### src/rtl/apb_req_arbiter.sv
// ---------------------------------------------------------------------------
// apb_req_arbiter
//
// Round-robin arbiter sharing one APB master command port between N_REQ
// requesters. One transfer is in flight at a time. The arbiter watches the
// APB bus for completion, returns read data and error status to the granted
// requester with a one-cycle done pulse, and bounds every transfer with a
// timeout counter.
//
// Ports
//   PCLK, PRESET          clock (rising edge), synchronous active-high reset
//   req                   per-requester request level
//   req_write             per-requester direction (1 = write)
//   req_addr/wdata/strb/prot
//                         flattened per-requester command fields; requester i
//                         occupies slice i of each bus
//   gnt                   one-hot grant, zero while idle
//   done                  one-cycle completion pulse on the granted bit
//   rsp_rdata             read data (zero for writes and timeouts), valid with done
//   rsp_err               PSLVERR or timeout, valid with done
//   rsp_timeout           completion was forced by the timeout, valid with done
//   transfer              one-cycle command strobe to the APB master
//   SWRITE/SADDR/SWDATA/SSTRB/SPROT
//                         command fields to the APB master, held from issue
//                         through done
//   PSEL/PENABLE/PREADY/PSLVERR/PRDATA
//                         APB bus observation
// ---------------------------------------------------------------------------
module apb_req_arbiter #(
   parameter int N_REQ   = 4,
   parameter int ADDR_W  = 32,
   parameter int DATA_W  = 32,
   parameter int TIMEOUT = 16
) (
   input  logic                       PCLK,
   input  logic                       PRESET,
   input  logic [N_REQ-1:0]           req,
   input  logic [N_REQ-1:0]           req_write,
   input  logic [N_REQ*ADDR_W-1:0]    req_addr,
   input  logic [N_REQ*DATA_W-1:0]    req_wdata,
   input  logic [N_REQ*DATA_W/8-1:0]  req_strb,
   input  logic [N_REQ*3-1:0]         req_prot,
   output logic [N_REQ-1:0]           gnt,
   output logic [N_REQ-1:0]           done,
   output logic [DATA_W-1:0]          rsp_rdata,
   output logic                       rsp_err,
   output logic                       rsp_timeout,
   output logic                       transfer,
   output logic                       SWRITE,
   output logic [ADDR_W-1:0]          SADDR,
   output logic [DATA_W-1:0]          SWDATA,
   output logic [DATA_W/8-1:0]        SSTRB,
   output logic [2:0]                 SPROT,
   input  logic                       PSEL,
   input  logic                       PENABLE,
   input  logic                       PREADY,
   input  logic                       PSLVERR,
   input  logic [DATA_W-1:0]          PRDATA
);

   localparam int STRB_W = DATA_W / 8;
   localparam int IDX_W  = $clog2(N_REQ);
   localparam int CNT_W  = $clog2(TIMEOUT);

   typedef enum logic [1:0] {
      ST_IDLE  = 2'd0,
      ST_ISSUE = 2'd1,
      ST_WAIT  = 2'd2,
      ST_DONE  = 2'd3
   } state_t;

   // -----------------------------------------------------------------------
   // Unpack the flattened requester buses into per-requester arrays
   // -----------------------------------------------------------------------
   logic [ADDR_W-1:0] addr_arr  [N_REQ];
   logic [DATA_W-1:0] wdata_arr [N_REQ];
   logic [STRB_W-1:0] strb_arr  [N_REQ];
   logic [2:0]        prot_arr  [N_REQ];

   generate
      for (genvar gi = 0; gi < N_REQ; gi++) begin : g_unpack
         assign addr_arr[gi]  = req_addr[gi*ADDR_W +: ADDR_W];
         assign wdata_arr[gi] = req_wdata[gi*DATA_W +: DATA_W];
         assign strb_arr[gi]  = req_strb[gi*STRB_W +: STRB_W];
         assign prot_arr[gi]  = req_prot[gi*3 +: 3];
      end
   endgenerate

   // -----------------------------------------------------------------------
   // State and datapath flops
   // -----------------------------------------------------------------------
   state_t            state_q, state_d;
   logic [IDX_W-1:0]  ptr_q,   ptr_d;     // last winner
   logic [IDX_W-1:0]  win_q,   win_d;     // current winner
   logic [CNT_W-1:0]  cnt_q,   cnt_d;     // WAIT cycle counter
   logic              write_q, write_d;
   logic [ADDR_W-1:0] addr_q,  addr_d;
   logic [DATA_W-1:0] wdata_q, wdata_d;
   logic [STRB_W-1:0] strb_q,  strb_d;
   logic [2:0]        prot_q,  prot_d;
   logic [DATA_W-1:0] rdata_q, rdata_d;
   logic              err_q,   err_d;
   logic              tout_q,  tout_d;

   logic              bus_done;
   logic              cnt_expired;
   logic              win_found;
   logic [IDX_W-1:0]  win_idx;
   logic [IDX_W-1:0]  cand_idx;
   logic [N_REQ-1:0]  win_onehot;

   assign bus_done    = PSEL & PENABLE & PREADY;
   assign cnt_expired = (cnt_q == CNT_W'(TIMEOUT - 1));
   assign win_onehot  = {{(N_REQ-1){1'b0}}, 1'b1} << win_q;

   // Round-robin search starting one past the last winner, wrapping around.
   always_comb begin
      win_found = 1'b0;
      win_idx   = ptr_q;
      cand_idx  = ptr_q;
      for (int i = 1; i <= N_REQ; i++) begin
         cand_idx = IDX_W'((int'(ptr_q) + i) % N_REQ);
         if (!win_found && req[cand_idx]) begin
            win_found = 1'b1;
            win_idx   = cand_idx;
         end
      end
   end

   // -----------------------------------------------------------------------
   // FSM: state register
   // -----------------------------------------------------------------------
   always_ff @(posedge PCLK) begin
      if (PRESET) begin
         state_q <= ST_IDLE;
         ptr_q   <= IDX_W'(N_REQ - 1);
         win_q   <= '0;
         cnt_q   <= '0;
         write_q <= 1'b0;
         addr_q  <= '0;
         wdata_q <= '0;
         strb_q  <= '0;
         prot_q  <= '0;
         rdata_q <= '0;
         err_q   <= 1'b0;
         tout_q  <= 1'b0;
      end else begin
         state_q <= state_d;
         ptr_q   <= ptr_d;
         win_q   <= win_d;
         cnt_q   <= cnt_d;
         write_q <= write_d;
         addr_q  <= addr_d;
         wdata_q <= wdata_d;
         strb_q  <= strb_d;
         prot_q  <= prot_d;
         rdata_q <= rdata_d;
         err_q   <= err_d;
         tout_q  <= tout_d;
      end
   end

   // -----------------------------------------------------------------------
   // FSM: next-state logic
   // -----------------------------------------------------------------------
   always_comb begin
      state_d = state_q;
      case (state_q)
         ST_IDLE:  if (win_found) state_d = ST_ISSUE;
         ST_ISSUE: state_d = ST_WAIT;
         ST_WAIT:  if (bus_done || cnt_expired) state_d = ST_DONE;
         ST_DONE:  state_d = ST_IDLE;
         default:  state_d = ST_IDLE;
      endcase
   end

   // -----------------------------------------------------------------------
   // Datapath next values
   // -----------------------------------------------------------------------
   always_comb begin
      ptr_d   = ptr_q;
      win_d   = win_q;
      cnt_d   = cnt_q;
      write_d = write_q;
      addr_d  = addr_q;
      wdata_d = wdata_q;
      strb_d  = strb_q;
      prot_d  = prot_q;
      rdata_d = rdata_q;
      err_d   = err_q;
      tout_d  = tout_q;
      case (state_q)
         ST_IDLE: begin
            // Capture the winner's command so it stays stable until DONE,
            // even if the requester changes its inputs meanwhile.
            if (win_found) begin
               win_d   = win_idx;
               write_d = req_write[win_idx];
               addr_d  = addr_arr[win_idx];
               wdata_d = wdata_arr[win_idx];
               strb_d  = strb_arr[win_idx];
               prot_d  = prot_arr[win_idx];
            end
         end
         ST_ISSUE: begin
            cnt_d = '0;
         end
         ST_WAIT: begin
            cnt_d = cnt_q + CNT_W'(1);
            // Bus completion has priority over a coincident timeout.
            if (bus_done) begin
               rdata_d = write_q ? '0 : PRDATA;
               err_d   = PSLVERR;
               tout_d  = 1'b0;
            end else if (cnt_expired) begin
               rdata_d = '0;
               err_d   = 1'b1;
               tout_d  = 1'b1;
            end
         end
         ST_DONE: begin
            ptr_d = win_q;
         end
         default: ;
      endcase
   end

   // -----------------------------------------------------------------------
   // FSM: outputs
   // -----------------------------------------------------------------------
   always_comb begin
      gnt         = '0;
      done        = '0;
      transfer    = 1'b0;
      rsp_rdata   = '0;
      rsp_err     = 1'b0;
      rsp_timeout = 1'b0;
      case (state_q)
         ST_ISSUE: begin
            gnt      = win_onehot;
            transfer = 1'b1;
         end
         ST_WAIT: begin
            gnt = win_onehot;
         end
         ST_DONE: begin
            gnt         = win_onehot;
            done        = win_onehot;
            rsp_rdata   = rdata_q;
            rsp_err     = err_q;
            rsp_timeout = tout_q;
         end
         default: ;
      endcase
   end

   assign SWRITE = write_q;
   assign SADDR  = addr_q;
   assign SWDATA = wdata_q;
   assign SSTRB  = strb_q;
   assign SPROT  = prot_q;

endmodule

### config.mk
export PLATFORM = ihp-sg13g2
export DESIGN_NAME = apb_req_arbiter
export DESIGN_NICKNAME = d
export VERILOG_FILES = /design/src/rtl/apb_req_arbiter.sv
export SDC_FILE = /design/constraint.sdc
export NUM_CORES = 1
export LEC_CHECK = 0
export ABC_AREA = 0
export ABC_CLOCK_PERIOD_IN_PS = 1200
export BUFFER_PORTS_ARGS = -buffer_cell sg13g2_buf_2
export CORE_UTILIZATION = 43
export CTS_CLUSTER_SIZE = 4
export DETAILED_ROUTE_END_ITERATION = 10
export HOLD_SLACK_MARGIN = 0.06
export PLACE_DENSITY = 0.77
export SYNTH_ARGS = -nofsm -noshare
export SYNTH_HDL_FRONTEND = slang
export SYNTH_SLANG_ARGS = --single-unit
### constraint.sdc
create_clock -name PCLK -period 1.2 [get_ports PCLK]
set_input_delay 0.12 -clock PCLK [delete_from_list [all_inputs] [get_ports PCLK]]
set_output_delay 0.12 -clock PCLK [all_outputs]
set_load 0.02 [all_outputs]
-- Word-level counts from Yosys, hierarchy flattened
Index checks and enable logic that the tools add are counted.
- flip-flop bits (word level): 116
- input port bits: 330
- output and inout bits: 115
- logic and storage cells: 93
- add/sub/neg operators: 5
- $lt $le $gt $ge: 6
- equal/unequal tests: 6
- shifts and indexed selects: 1
- muxes and demuxes: 46
- bitwise gates (word level): 3
- reductions and logical operators: 14
- operators with widths (operator ; number):
    2-to-1 mux 32 bit ; 8
    binary-select mux 32 bit (select 2 bit) ; 2
    2-to-1 mux 4 bit ; 4
    less-than comparator 2 x 3 -> 1 bit (second input constant) ; 5
    2-to-1 mux 1 bit ; 15
    2-to-1 mux 2 bit ; 6
    binary-select mux 1 bit (select 2 bit) ; 5
    binary-select mux 4 bit (select 2 bit) ; 1
    case mux 2 bit (4 select lines) ; 1
    case mux 4 bit (2 select lines) ; 1
    binary-select mux 3 bit (select 2 bit) ; 1
    2-to-1 mux 3 bit ; 2
    AND reduction 2 bit ; 3
    adder 2 x 1 -> 2 bit (second input constant) ; 2
    adder 2 bit (second input constant) ; 2
    adder 4 x 1 -> 4 bit (second input constant) ; 1
    == test 2 bit (second input constant) ; 2
    == test 4 bit (second input constant) ; 1
    inequality test 2 bit (second input constant) ; 2
    nonzero test 2 bit ; 2
    left shift 1 x 2 -> 4 bit (first input constant) ; 1
    >= comparator 3 bit (second input constant) ; 1
    logical AND 1 bit ; 3
    zero test 1 bit ; 3
    6 further kinds ; 7

-- Depth between registers and ports, before layout
Gate-level depths: netlist (run 1).
- depth after elaboration: 17
- depth in mapped cells: 10
- gate-level depth less buffers: 6

-- Worst setup path after synthesis (run 1)
No wires, ideal clock.
- kind: register to register
- start point: register ptr_q[0]
- end point: register addr_q[0] (netlist: SADDR[0])
- setup time: 126 ps
- arrival time: 1017 ps
- required time: 1074 ps
- slack: 57 ps
- cell stages (with the launch flop): 10
- buffers on the path: 3
- period minus slack after synthesis: 1143 ps
- cells stage by stage: dfrbpq_1 nand2b_1 a21o_1 nand3_1 buf_4 buf_8 buf_8 mux2_1 a22oi_1 a21oi_1
- cells in the longest elaborated chain, start to end: 17
- elaborated cells on any way between the ends: 31
- classes of those cells: add/sub: 4; mux: 19; bitwise: 1; reduce/logical: 7
- ends and longest elaborated chain (what ; line ; source):
    start: declaration ; 93 ; logic [IDX_W-1:0] ptr_q, ptr_d;
    start signal: assignment ; 136 ; ptr_q <= IDX_W'(N_REQ - 1);
    start signal: assignment ; 149 ; ptr_q <= ptr_d;
    adder 2 x 1 -> 2 bit ; 122 ; cand_idx = IDX_W'((int'(ptr_q) + i) % N_REQ);
    binary-select mux 1 bit (select 2 bit) ; 123 ; if (!win_found && req[cand_idx]) begin
    2-to-1 mux 1 bit (not written as such) ; 123 ;
    2-to-1 mux 1 bit ; 123 ;
    zero test 1 bit ; 123 ;
    logical AND 1 bit ; 123 ;
    2-to-1 mux 1 bit ; 123 ;
    zero test 1 bit ; 123 ;
    logical AND 1 bit ; 123 ;
    2-to-1 mux 1 bit ; 123 ;
    zero test 1 bit ; 123 ;
    logical AND 1 bit ; 123 ;
    2-to-1 mux 2 bit ; 123 ;
    NOT 2 -> 3 bit (not written as such) ; 199 ; addr_d = addr_arr[win_idx];
    binary-select mux 32 bit (select 2 bit) ; 199 ;
    2-to-1 mux 32 bit (not written as such) (2 in a row) ; 199 ;
    end signal: assignment ; 153 ; addr_q <= addr_d;
    end: declaration ; 97 ; logic [ADDR_W-1:0] addr_q, addr_d;
Parallel ways exist; a longest one is shown, timed or not. The select of a mux whose other input is x is not followed.
A chain may end at the register's enable or synchronous reset.

-- Worst setup path after layout (run 1)
- start point: register ptr_q[0]
- end point: register addr_q[4] (netlist: SADDR[4])
Same word-level chain as after synthesis.

==> metrics.md, run 1 <==
| Metric | Value |
|---|---|
| Status | `complete, but fails checks` |
| Failing checks | `fanout limit, setup timing` |
| GP Congestion | `about 0.66` |
| Synth Cell Area | `around 13,000 um2` |
| Leading cell type in the layout, fill and taps excluded | `buf_2` |
| Vias in the first global route | `roughly 9,500` |
| Setup repair after global routing missed its margin | `yes` |
| Max clock buf depth | `3` |
| Leak Pwr | `approximately 660 nW` |
| ANT nets after route | `0` |
| Overall routing resource usage | `15.3%` |
| Hpwl dp | `around 36,000 um` |
| Final period utilization | `127%` |
| Final hold vios | `0` |
| Max Freq | `around 660 MHz` |
| GRT Residual Overflow | `0` |
| Pwr Density | `636 nW/um2` |
| Final number of setup-violating endpoints | `approximately 110` |
| PortBufs | `444` |
| Arr. time, crit path | `around 1.7 ns` |
| Global-route wire length before repair | `about 75,000 um` |
| Ys Warns | `1` |
| WL/cell | `35.7 um` |
| Die height | `approximately 210 um` |
| Via count | `between 10,000 and 15,000` |
| Sequential element share of the synthesized area | `a little over two fifths` |
| Maximum VDD drop | `around 0.012 V` |
| Setup crit end kind | `flop` |
| Setup ws final | `-0.322 ns` |
| Worst path required time | `about 1.4 ns` |
| Share of cells above drive strength 1 | `approximately two fifths` |
| Root Driver | `buf_8` |
| Yosys reg bits | `between 100 and 150` |
| Crit Path Category | `flop to flop` |
| Critical path startpoint category | `flop` |
| DRC viols | `0` |
| Placeable Area | `just under 30,000 um2` |
| Max-cap violation count | `0` |
| Row cnt | `45` |
| Max-fanout violation count | `1` |
| N_diodes | `0` |
| Well-tap cell count | `0` |
| Sink Count | `between 100 and 150` |
| Relative slew slack | `roughly 86%` |
| Initial Util | `between 40% and 50%` |
| Metal2 wire length | `~29,000 um` |
| Die width | `between 200 and 250 um` |
| Antenna violations before repair | `0` |
| Metal4 WL post-DR | `7050 um` |
| Hold Crit Class | `primary input to flop` |
| Skew-Pair Late Insertion Delay | `between 0.3 and 0.4 ns` |
| DP Area | `between 15,000 and 20,000 um2` |
| Max Slew Vio Count | `0` |
| Minimum clock period | `around 1.5 ns` |
| DRT Wirelength | `58,000 um` |
| Area grow syn2layout | `82.0%` |
| Least-Margin Pin Slew | `0.339 ns` |
| Yosys cell types | `28` |
| Finished Cell Area | `23,800 um2` |
| Final nets | `between 1,500 and 2,000` |
| First DRT Iteration DRCs | `between 1,000 and 1,500` |
| Metal3 Wirelength | `21,600 um` |
| Final worst clock skew | `0.00919 ns` |
| First-pass iteration count of the detailed router | `5` |
| CTS HTree Levels | `5` |
| Num ports | `445` |
| Clock Pin Slew Worst Setup and Hold Paths | `0.03 ns` |
| Post-synthesis cell count | `roughly 780` |
| Crit-path max FO | `6` |
| Die area | `around 44,000 um2` |
| Finished Core Util | `between 80 and 90%` |
| Post-route setup TNS | `-13.08 ns` |
| Most frequent cells in the layout | `buf_2, tiehi, buf_8` |
| Routed vias/inst | `approximately 6.2` |
| Largest net degree at the start of global routing | `17` |
| CTS tree | `built` |
| Mean Syn Cell Area | `about 17 um2` |
| CTS buffer count | `just under 50` |
## cells by family (layout without fill, tap and decap cells)
kind of cell / after synthesis / count (layout) / synth area share, %
AOI/OAI and AO/OA: 215 / 215 / 16.3
xor gates and xnor gates: 1 / 1 / 0.111
buffers and inverters: 83 / 814 / 7.77
DFF: 116 / 116 / 43.4
muxes: 91 / 91 / 15.0
other: 1 / 116 / 0.0554
and+or+nand+nor: 271 / 271 / 17.3
## synthesized netlist by cell type, drive strengths merged
library cell | count | area share [%]
xnor2 | 1 | 0.11
nor4 | 1 | 0.17
tiehi | 1 | 0.055
dfrbpq | 116 | 43
and2 | 56 | 3.9
buf | 80 | 7.6
a221oi | 19 | 2.1
mux4 | 16 | 4.7
inv | 3 | 0.12
nand3b | 3 | 0.29
nand2b | 31 | 2.1
a22oi | 37 | 3.1
a21o | 3 | 0.29
mux2 | 75 | 10
o21ai | 45 | 3.1
nor2 | 19 | 1.1
nor2b | 4 | 0.33
nor3 | 6 | 0.42
nand2 | 109 | 6.0
nand3 | 41 | 2.8
and3 | 1 | 0.097
a21oi | 111 | 7.7
## power by group
| part | switching, mW | internal [mW] | total [mW] |
|---|---|---|---|
| Clock | 1.72 | 3.98 | 5.70 |
| Sequential | 0.169 | 5.72 | 5.89 |
| Combinational | 1.66 | 1.91 | 3.57 |
| Total | 3.56 | 11.6 | 15.2 |
## metal layers
| metal | track usage [%] | part of all wire (%) |
|---|---|---|
| Metal2 | 40.2 | 50 |
| Metal3 | 21.3 | 37 |
| Metal4 | 2.16 | 12 |
| Metal5 | 0 | 0.29 |
## worst max-delay path, cell delays in order (launching register included)
cell	delay [ns]
dfrbpq_2	0.19
nand2b_1	0.10
a21o_1	0.13
nand3_1	0.08
buf_8	0.12
buf_16	0.08
buf_2	0.09
buf_8	0.09
and2_1	0.09
a21oi_2	0.03
a221oi_1	0.31
## final cells by class
cell class / count / area, um2
fillers: 988 / 5800
tie cells: 116 / 842
repair buffers: 750 / 9190
inverters: 3 / 18.1
clock inverters: 12 / 65.3
flip-flops and latches: 116 / 5690
clock buffers: 49 / 1500
multi-input cells: 578 / 6520
## registers in the layout, summed over array words and instances, names as in the netlist
signal and flops:
SSTRB 4, win_q 2, ptr_q 2, tout_q 1
SWRITE 1, cnt_q 4, state_q 2, rdata_q 32
SADDR 32, err_q 1, SWDATA 32, SPROT 3
## stage by stage
stage / hold WS [ns] / power, mW / setup WS (ns) / cells
after floorplan: 0.234 / 7.40 / 0.0569 / 893
after global placement: 0.281 / 8.62 / -0.110 / 1415
after detailed placement: 0.286 / 8.67 / -0.167 / 1415
after CTS: 0.0614 / 14.6 / -0.115 / 1611
after global routing: 0.0632 / 15.6 / -0.362 / 1624
final: 0.0738 / 15.2 / -0.322 / 1624
## what timing repair did
action	4_1_cts	5_1_grt
hold buffers	110	0
endpoints found under the hold margin	57	0
endpoints found under the setup margin	113	151
setup buffers	25	23
resized for setup	70	109
pin swaps	61	75
## final timing paths
check                     from          end  slack [ns]  cells after the start
setup / recovery      ptr_q[0]     SADDR[4]       -0.32                     10
hold / removal    req_addr[35]     SADDR[3]        0.07                      4
setup reg to reg      ptr_q[0]     SADDR[4]       -0.32                     10
hold reg to reg    rdata_q[22]  rdata_q[22]        0.29                      2
(Power assumes the default switching activity.)
==> run 2, diff against run 1 <==
- CTS_BUF_LIST: not set -> sg13g2_buf_2
- SKIP_LAST_GASP: not set -> 1
==> run 2 against run 1 <==
The flow still finishes with violations (fanout limit, setup timing). Sequential share of layout area is 2.8 points lower. Utilization is 11 points higher. First-iteration DRC count is 66% higher. Combinational power is 34% higher. Cell area is 13% higher. Non-clock buffer count is 210 higher. Critical path type unchanged. Largest cell class unchanged. Largest power group unchanged. Highest routed layer unchanged.
==> metrics.md, run 2 (synthesized netlist as in run 1, its figures left out) <==
| Metric | Value |
|---|---|
| Area grow syn2layout | `106% (was 82.0%)` |
| Metal4 WL post-DR | `15,200 um (was 7050 um)` |
| GRT Residual Overflow | `0 (unchanged)` |
| Total Power | `12.9 mW (was 15.2 mW)` |
| Maximum VDD drop | `0.00797 V (was 0.0116 V)` |
| Final nets | `2,154 (was 1,944)` |
| Arr. time, crit path | `1.97 ns (was 1.68 ns)` |
| Vias in the first global route | `11,452 (was 9,509)` |
| Critical path startpoint category | `flop (unchanged)` |
| Max Freq | `599 MHz (was 657 MHz)` |
| Skew-Pair Late Insertion Delay | `0.46 ns (was 0.38 ns)` |
| Initial Util | `44.2% (unchanged)` |
| CTS buffer count | `49 (unchanged)` |
| Setup crit end kind | `flop (unchanged)` |
| Finished Core Util | `91.0% (was 80.4%)` |
| Antenna violations before repair | `1 (was 0)` |
| Clock Pin Slew Worst Setup and Hold Paths | `0.07 ns (was 0.03 ns)` |
| Die width | `210 um (unchanged)` |
| Num ports | `445 (unchanged)` |
| Metal3 Wirelength | `31,100 um (was 21,600 um)` |
| Worst path required time | `1.50 ns (was 1.36 ns)` |
| Crit Path Category | `flop to flop (unchanged)` |
| Largest net degree at the start of global routing | `17 (unchanged)` |
| Least-Margin Pin Slew | `0.317 ns (was 0.339 ns)` |
| Hpwl dp | `35,600 um (unchanged)` |
| Max Slew Vio Count | `0 (unchanged)` |
| Global-route wire length before repair | `98,400 um (was 75,000 um)` |
| PortBufs | `444 (unchanged)` |
| Die height | `210 um (unchanged)` |
| Final period utilization | `139% (was 127%)` |
| Final number of setup-violating endpoints | `114 (was 105)` |
| Dpl ws | `-0.167 ns (unchanged)` |
| Sink Count | `116 (unchanged)` |
| CTS HTree Levels | `5 (unchanged)` |
| WL/cell | `43.9 um (was 35.7 um)` |
| Finished Cell Area | `27,000 um2 (was 23,800 um2)` |
| Pwr Density | `478 nW/um2 (was 636 nW/um2)` |
| Via count | `12,680 (was 10,071)` |
| Routed vias/inst | `6.91 (was 6.20)` |
| Die area | `43,900 um2 (unchanged)` |
| DRT Wirelength | `80,600 um (was 58,000 um)` |
| Crit-path max FO | `8 (was 6)` |
| Relative slew slack | `87.3% (was 86.5%)` |
| Max clock buf depth | `3 (unchanged)` |
| Hold Crit Class | `primary input to flop (unchanged)` |
| Row cnt | `45 (unchanged)` |
| Metal2 wire length | `33,500 um (was 29,100 um)` |
| Well-tap cell count | `0 (unchanged)` |
| Share of cells above drive strength 1 | `37.8% (was 39.6%)` |
| Max-fanout violation count | `1 (unchanged)` |
| Leak Pwr | `571 nW (was 665 nW)` |
| CTS tree | `built (unchanged)` |
| Root Driver | `buf_2 (was buf_8)` |
| Setup repair after global routing missed its margin | `yes (unchanged)` |
| First DRT Iteration DRCs | `1,757 (was 1,061)` |
| Leading cell type in the layout, fill and taps excluded | `buf_2 (unchanged)` |
| Failing checks | `fanout limit, setup timing (unchanged)` |
| Max-cap violation count | `0 (unchanged)` |
| ANT nets after route | `0 (unchanged)` |
| Placeable Area | `29,600 um2 (unchanged)` |
| Flop-to-flop setup slack | `-0.47 ns (was -0.32 ns)` |
| First-pass iteration count of the detailed router | `5 (unchanged)` |
| Overall routing resource usage | `20.5% (was 15.3%)` |
| DRC viols | `0 (unchanged)` |
| Setup ws final | `-0.470 ns (was -0.322 ns)` |
| Most frequent cells in the layout | `buf_2, dlygate4sd3_1, tiehi (was buf_2, tiehi, buf_8)` |
| Minimum clock period | `1.67 ns (was 1.52 ns)` |
| GP Congestion | `0.657 (unchanged)` |
| Status | `complete, but fails checks (unchanged)` |
| Final hold vios | `0 (unchanged)` |
| DP Area | `18,800 um2 (unchanged)` |
| Final worst clock skew | `0.0444 ns (was 0.00919 ns)` |
## run 2: cell count changes in the layout (fill, tap and decap cells not counted), moves of 5 or more
| cell | before | now |
|---|---|---|
| a21oi_1 | 96 | 71 |
| a21oi_2 | 15 | 40 |
| buf_1 | 91 | 86 |
| buf_2 | 443 | 489 |
| buf_8 | 112 | 75 |
| dlygate4sd3_1 | 110 | 312 |
## run 2: path summary, 6_finish.rpt
kind / from / endpoint / depth (start not counted)
worst max-delay path: ptr_q[0] / SADDR[29] / 9
worst min-delay path: req_wdata[127] / SWDATA[31] / 4
worst max register to register: ptr_q[0] / SADDR[29] / 9
worst min register to register: SWDATA[22] / SWDATA[22] / 2
## run 2: critical path, cell delays in order (launching register included)
cell and delay [ns]:
dfrbpq_2 0.23, nand2b_1 0.11, a21o_1 0.14, nand3_1 0.18
buf_8 0.16, buf_8 0.12, buf_16 0.10, mux2_1 0.15
a22oi_1 0.20, a21oi_2 0.14
## run 2: layer usage
layer	GRT usage [%]	up-vias	part of all wire (%)
Metal5	0.425	-	1.0
Metal4	6.90	119	19
Metal3	28.8	1642	39
Metal2	49.1	6066	42
Metal1	-	4853	-
## run 2: layout make-up
cell class              instances  area (um2)
repair buffers                960       13200
flip-flops and latches        116        5700
clock buffers                  49         445
clock inverters                12        65.3
inverters                       3        18.1
diodes                          1        5.44
multi-input cells             578        6700
fillers                       596        2660
tie cells                     116         842
## run 2: metrics by stage
stage               setup TNS (ns)  hold slack (ns)  instances
floorplan                        0            0.234        893
global placement             -4.99            0.281       1415
detailed placement           -7.77            0.286       1415
CTS                         -10.40           0.0514       1801
global route                -34.40           0.0591       1835
finish                      -30.66            0.102       1835
## run 2: what timing repair did
item | in CTS | in global routing
pin swaps | 87 | 76
gates cloned | 0 | 0
setup endpoints to repair | 115 | 148
gates resized for setup | 115 | 153
hold endpoints to repair | 109 | 8
setup buffers | 25 | 34
hold buffers | 301 | 11
## run 2: report_power, final
part           internal [mW]  switching, mW
Sequential              5.67          0.259
Clock                  0.835           1.36
Combinational           2.56           2.21
==> run 3, diff against run 2 <==
- CELL_PAD_IN_SITES_DETAIL_PLACEMENT: not set -> 0
- CELL_PAD_IN_SITES_GLOBAL_PLACEMENT: not set -> 1
- CORE_UTILIZATION: 43 -> 32
==> run 3 against run 2 <==
The run still ends with fanout limit, setup timing unresolved. Cell area shrank 1.7%. Register-to-register slack gained 0.26 ns. Die area grew 28%. Combinational power shrank 13%. Utilization shrank 25 points. Global-route usage shrank 7.6 points. Fmax grew 18%. Clock skew shrank 0.030 ns. Non-clock buffer count shrank 12. Critical path type unchanged. Largest power group unchanged.
==> metrics.md, run 3 (synthesized netlist as in run 1, its figures left out) <==
| Metric | Value |
|---|---|
| Seq pwr share | `49.1% (was 46.0%)` |
| Num ports | `445 (unchanged)` |
| CTS buffer count | `49 (unchanged)` |
| Setup ws final | `-0.214 ns (was -0.470 ns)` |
| Critical path startpoint category | `flop (unchanged)` |
| Status | `complete, but fails checks (unchanged)` |
| Largest net degree at the start of global routing | `17 (unchanged)` |
| Routed vias/inst | `5.75 (was 6.91)` |
| DRT Wirelength | `60,400 um (was 80,600 um)` |
| Die area | `56,300 um2 (was 43,900 um2)` |
| Placeable Area | `40,400 um2 (was 29,600 um2)` |
| GP Congestion | `0.671 (was 0.657)` |
| Arr. time, crit path | `1.70 ns (was 1.97 ns)` |
| Sw Ratio | `25.1% (was 29.7%)` |
| CTS HTree Levels | `5 (unchanged)` |
| Hpwl dp | `36,300 um (was 35,600 um)` |
| Reg area | `5700 um2 (unchanged)` |
| Fin Hold WS | `0.0895 ns (was 0.102 ns)` |
| Final worst clock skew | `0.0142 ns (was 0.0444 ns)` |
| Setup crit end kind | `flop (unchanged)` |
| Initial Util | `32.4% (was 44.2%)` |
| Die height | `237 um (was 210 um)` |
| HP Start | `req_wdata[79] (was req_wdata[127])` |
| Die width | `237 um (was 210 um)` |
| Finished Layout Cells | `1,822 (was 1,835)` |
| Combinational group share of total power | `35.0% (was 37.0%)` |
| Worst path required time | `1.48 ns (was 1.50 ns)` |
| Root Driver | `buf_2 (unchanged)` |
| Pwr Density | `448 nW/um2 (was 478 nW/um2)` |
| First DRT Iteration DRCs | `1,019 (was 1,757)` |
| Total Power | `11.9 mW (was 12.9 mW)` |
| # placed instances | `1,414 (was 1,415)` |
| Finished Core Util | `65.6% (was 91.0%)` |
| Max Slew Vio Count | `0 (unchanged)` |
| PortBufs | `444 (unchanged)` |
| Leak Pwr | `1190 nW (was 571 nW)` |
| Final number of setup-violating endpoints | `110 (was 114)` |
| Failing checks | `fanout limit, setup timing (unchanged)` |
| Setup repair after global routing missed its margin | `yes (unchanged)` |
| Crit-path max FO | `7 (was 8)` |
| Minimum clock period | `1.41 ns (was 1.67 ns)` |
| Area grow syn2layout | `102% (was 106%)` |
| Clock power share | `15.9% (was 17.0%)` |
| Global-route wire length before repair | `80,500 um (was 98,400 um)` |
| Finished Cell Area | `26,500 um2 (was 27,000 um2)` |
| Worst Setup SP | `ptr_q[0] (unchanged)` |
| Row cnt | `53 (was 45)` |
| Max clock buf depth | `3 (unchanged)` |
| Crit Path Category | `flop to flop (unchanged)` |
| GRT Residual Overflow | `0 (unchanged)` |
| Hold Crit Class | `primary input to flop (unchanged)` |
| Well-tap cell count | `0 (unchanged)` |
| CTS tree | `built (unchanged)` |
| ANT nets after route | `0 (unchanged)` |
| Skew-Pair Late Insertion Delay | `0.43 ns (was 0.46 ns)` |
| Vias in the first global route | `10,322 (was 11,452)` |
| Via count | `10,483 (was 12,680)` |
| Final hold vios | `0 (unchanged)` |
| N_diodes | `0 (was 1)` |
| Worst reg2reg startpoint | `ptr_q[0] (unchanged)` |
| Relative slew slack | `89.1% (was 87.3%)` |
| Maximum VDD drop | `0.00595 V (was 0.00797 V)` |
| Net Sw Power | `2.98 mW (was 3.83 mW)` |
| DP Area | `18,700 um2 (was 18,800 um2)` |
| Fill count | `1,822 (was 596)` |
| Most frequent cells in the layout | `buf_2, dlygate4sd3_1, tiehi (unchanged)` |
| Final nets | `2,142 (was 2,154)` |
| DRC viols | `0 (unchanged)` |
| Max-fanout violation count | `1 (unchanged)` |
| Sink Count | `116 (unchanged)` |
| Overall routing resource usage | `12.9% (was 20.5%)` |
| Least-Margin Pin Slew | `0.273 ns (was 0.317 ns)` |
| Footprint of the multi-input gates | `6570 um2 (was 6700 um2)` |
| Final period utilization | `118% (was 139%)` |
| Max Freq | `707 MHz (was 599 MHz)` |
| First-pass iteration count of the detailed router | `5 (unchanged)` |
| Share of cells above drive strength 1 | `36.1% (was 37.8%)` |
| Leading cell type in the layout, fill and taps excluded | `buf_2 (unchanged)` |
| Power Internal | `8.90 mW (was 9.06 mW)` |
| Antenna violations before repair | `0 (was 1)` |
| Max-cap violation count | `0 (unchanged)` |
| Clock Pin Slew Worst Setup and Hold Paths | `0.06 ns (was 0.07 ns)` |
| WL/cell | `33.1 um (was 43.9 um)` |
run 3: changes by cell type in the layout (fill, tap and decap cells not counted), moves of 4 or more:
cell	delta
a21oi_1	+21
a21oi_2	-21
and2_1	+4
and2_2	-4
buf_16	-7
nand2_1	-4
nand2_2	+4
run 3: cell type report:
cell class | count | area share (%)
Clock buffer | 49 | 1.68
Clock inverter | 12 | 0.246
Inverter | 3 | 0.0684
Multi-Input combinational cell | 578 | 24.8
Sequential cell | 116 | 21.5
Tie cell | 116 | 3.18
Timing Repair Buffer | 948 | 48.5
run 3: final timing paths:
path                      end  slack, ns  depth (start not counted)
setup reg to reg     SPROT[1]      -0.21                         11
hold reg to reg   rdata_q[10]       0.30                          2
setup / recovery     SPROT[1]      -0.21                         11
hold / removal     SWDATA[15]       0.09                          4
run 3: critical path, stage by stage, from the launching register on:
cell and delay, ns:
dfrbpq_2 0.21, nand2b_1 0.09, a21o_1 0.12, nand3_1 0.13, buf_4 0.12, buf_8 0.08
buf_16 0.08, buf_16 0.07, buf_1 0.09, nand2b_1 0.05, o21ai_1 0.08, a221oi_1 0.14
run 3: repair_timing:
item	CTS	global route
pin swaps	77	78
gates resized for setup	89	120
endpoints found under the hold margin	110	11
setup buffers	11	27
cloned	0	0
endpoints found under the setup margin	118	148
hold buffers	298	15
run 3: power groups by stage:
stage	sequential (mW)	combinational [mW]	clock, mW
2_1_floorplan	6.05	1.35	0
3_3_place_gp	5.88	2.73	0
3_5_place_dp	5.89	2.76	0
4_1_cts	5.82	3.66	1.92
5_1_grt	5.85	4.36	2.15
6_report	5.83	4.16	1.89
run 3: metrics by stage:
stage / setup slack, ns / TNS (ns)
after floorplan: 0.0569 / 0
after global placement: -0.197 / -8.03
after detailed placement: -0.398 / -15.70
after CTS: -0.221 / -16.36
after global routing: -0.295 / -25.51
final: -0.214 / -13.77
run 3: routing by layer:
metal | up-vias | track usage (%) | wire length [um] | part of all wire [%]
Metal1 | 4838 | - | - | -
Metal2 | 4980 | 32.2 | 30500 | 50
Metal3 | 653 | 19.1 | 24100 | 40
Metal4 | 12 | 1.73 | 5770 | 9.5
Metal5 | - | 0 | 101 | 0.17
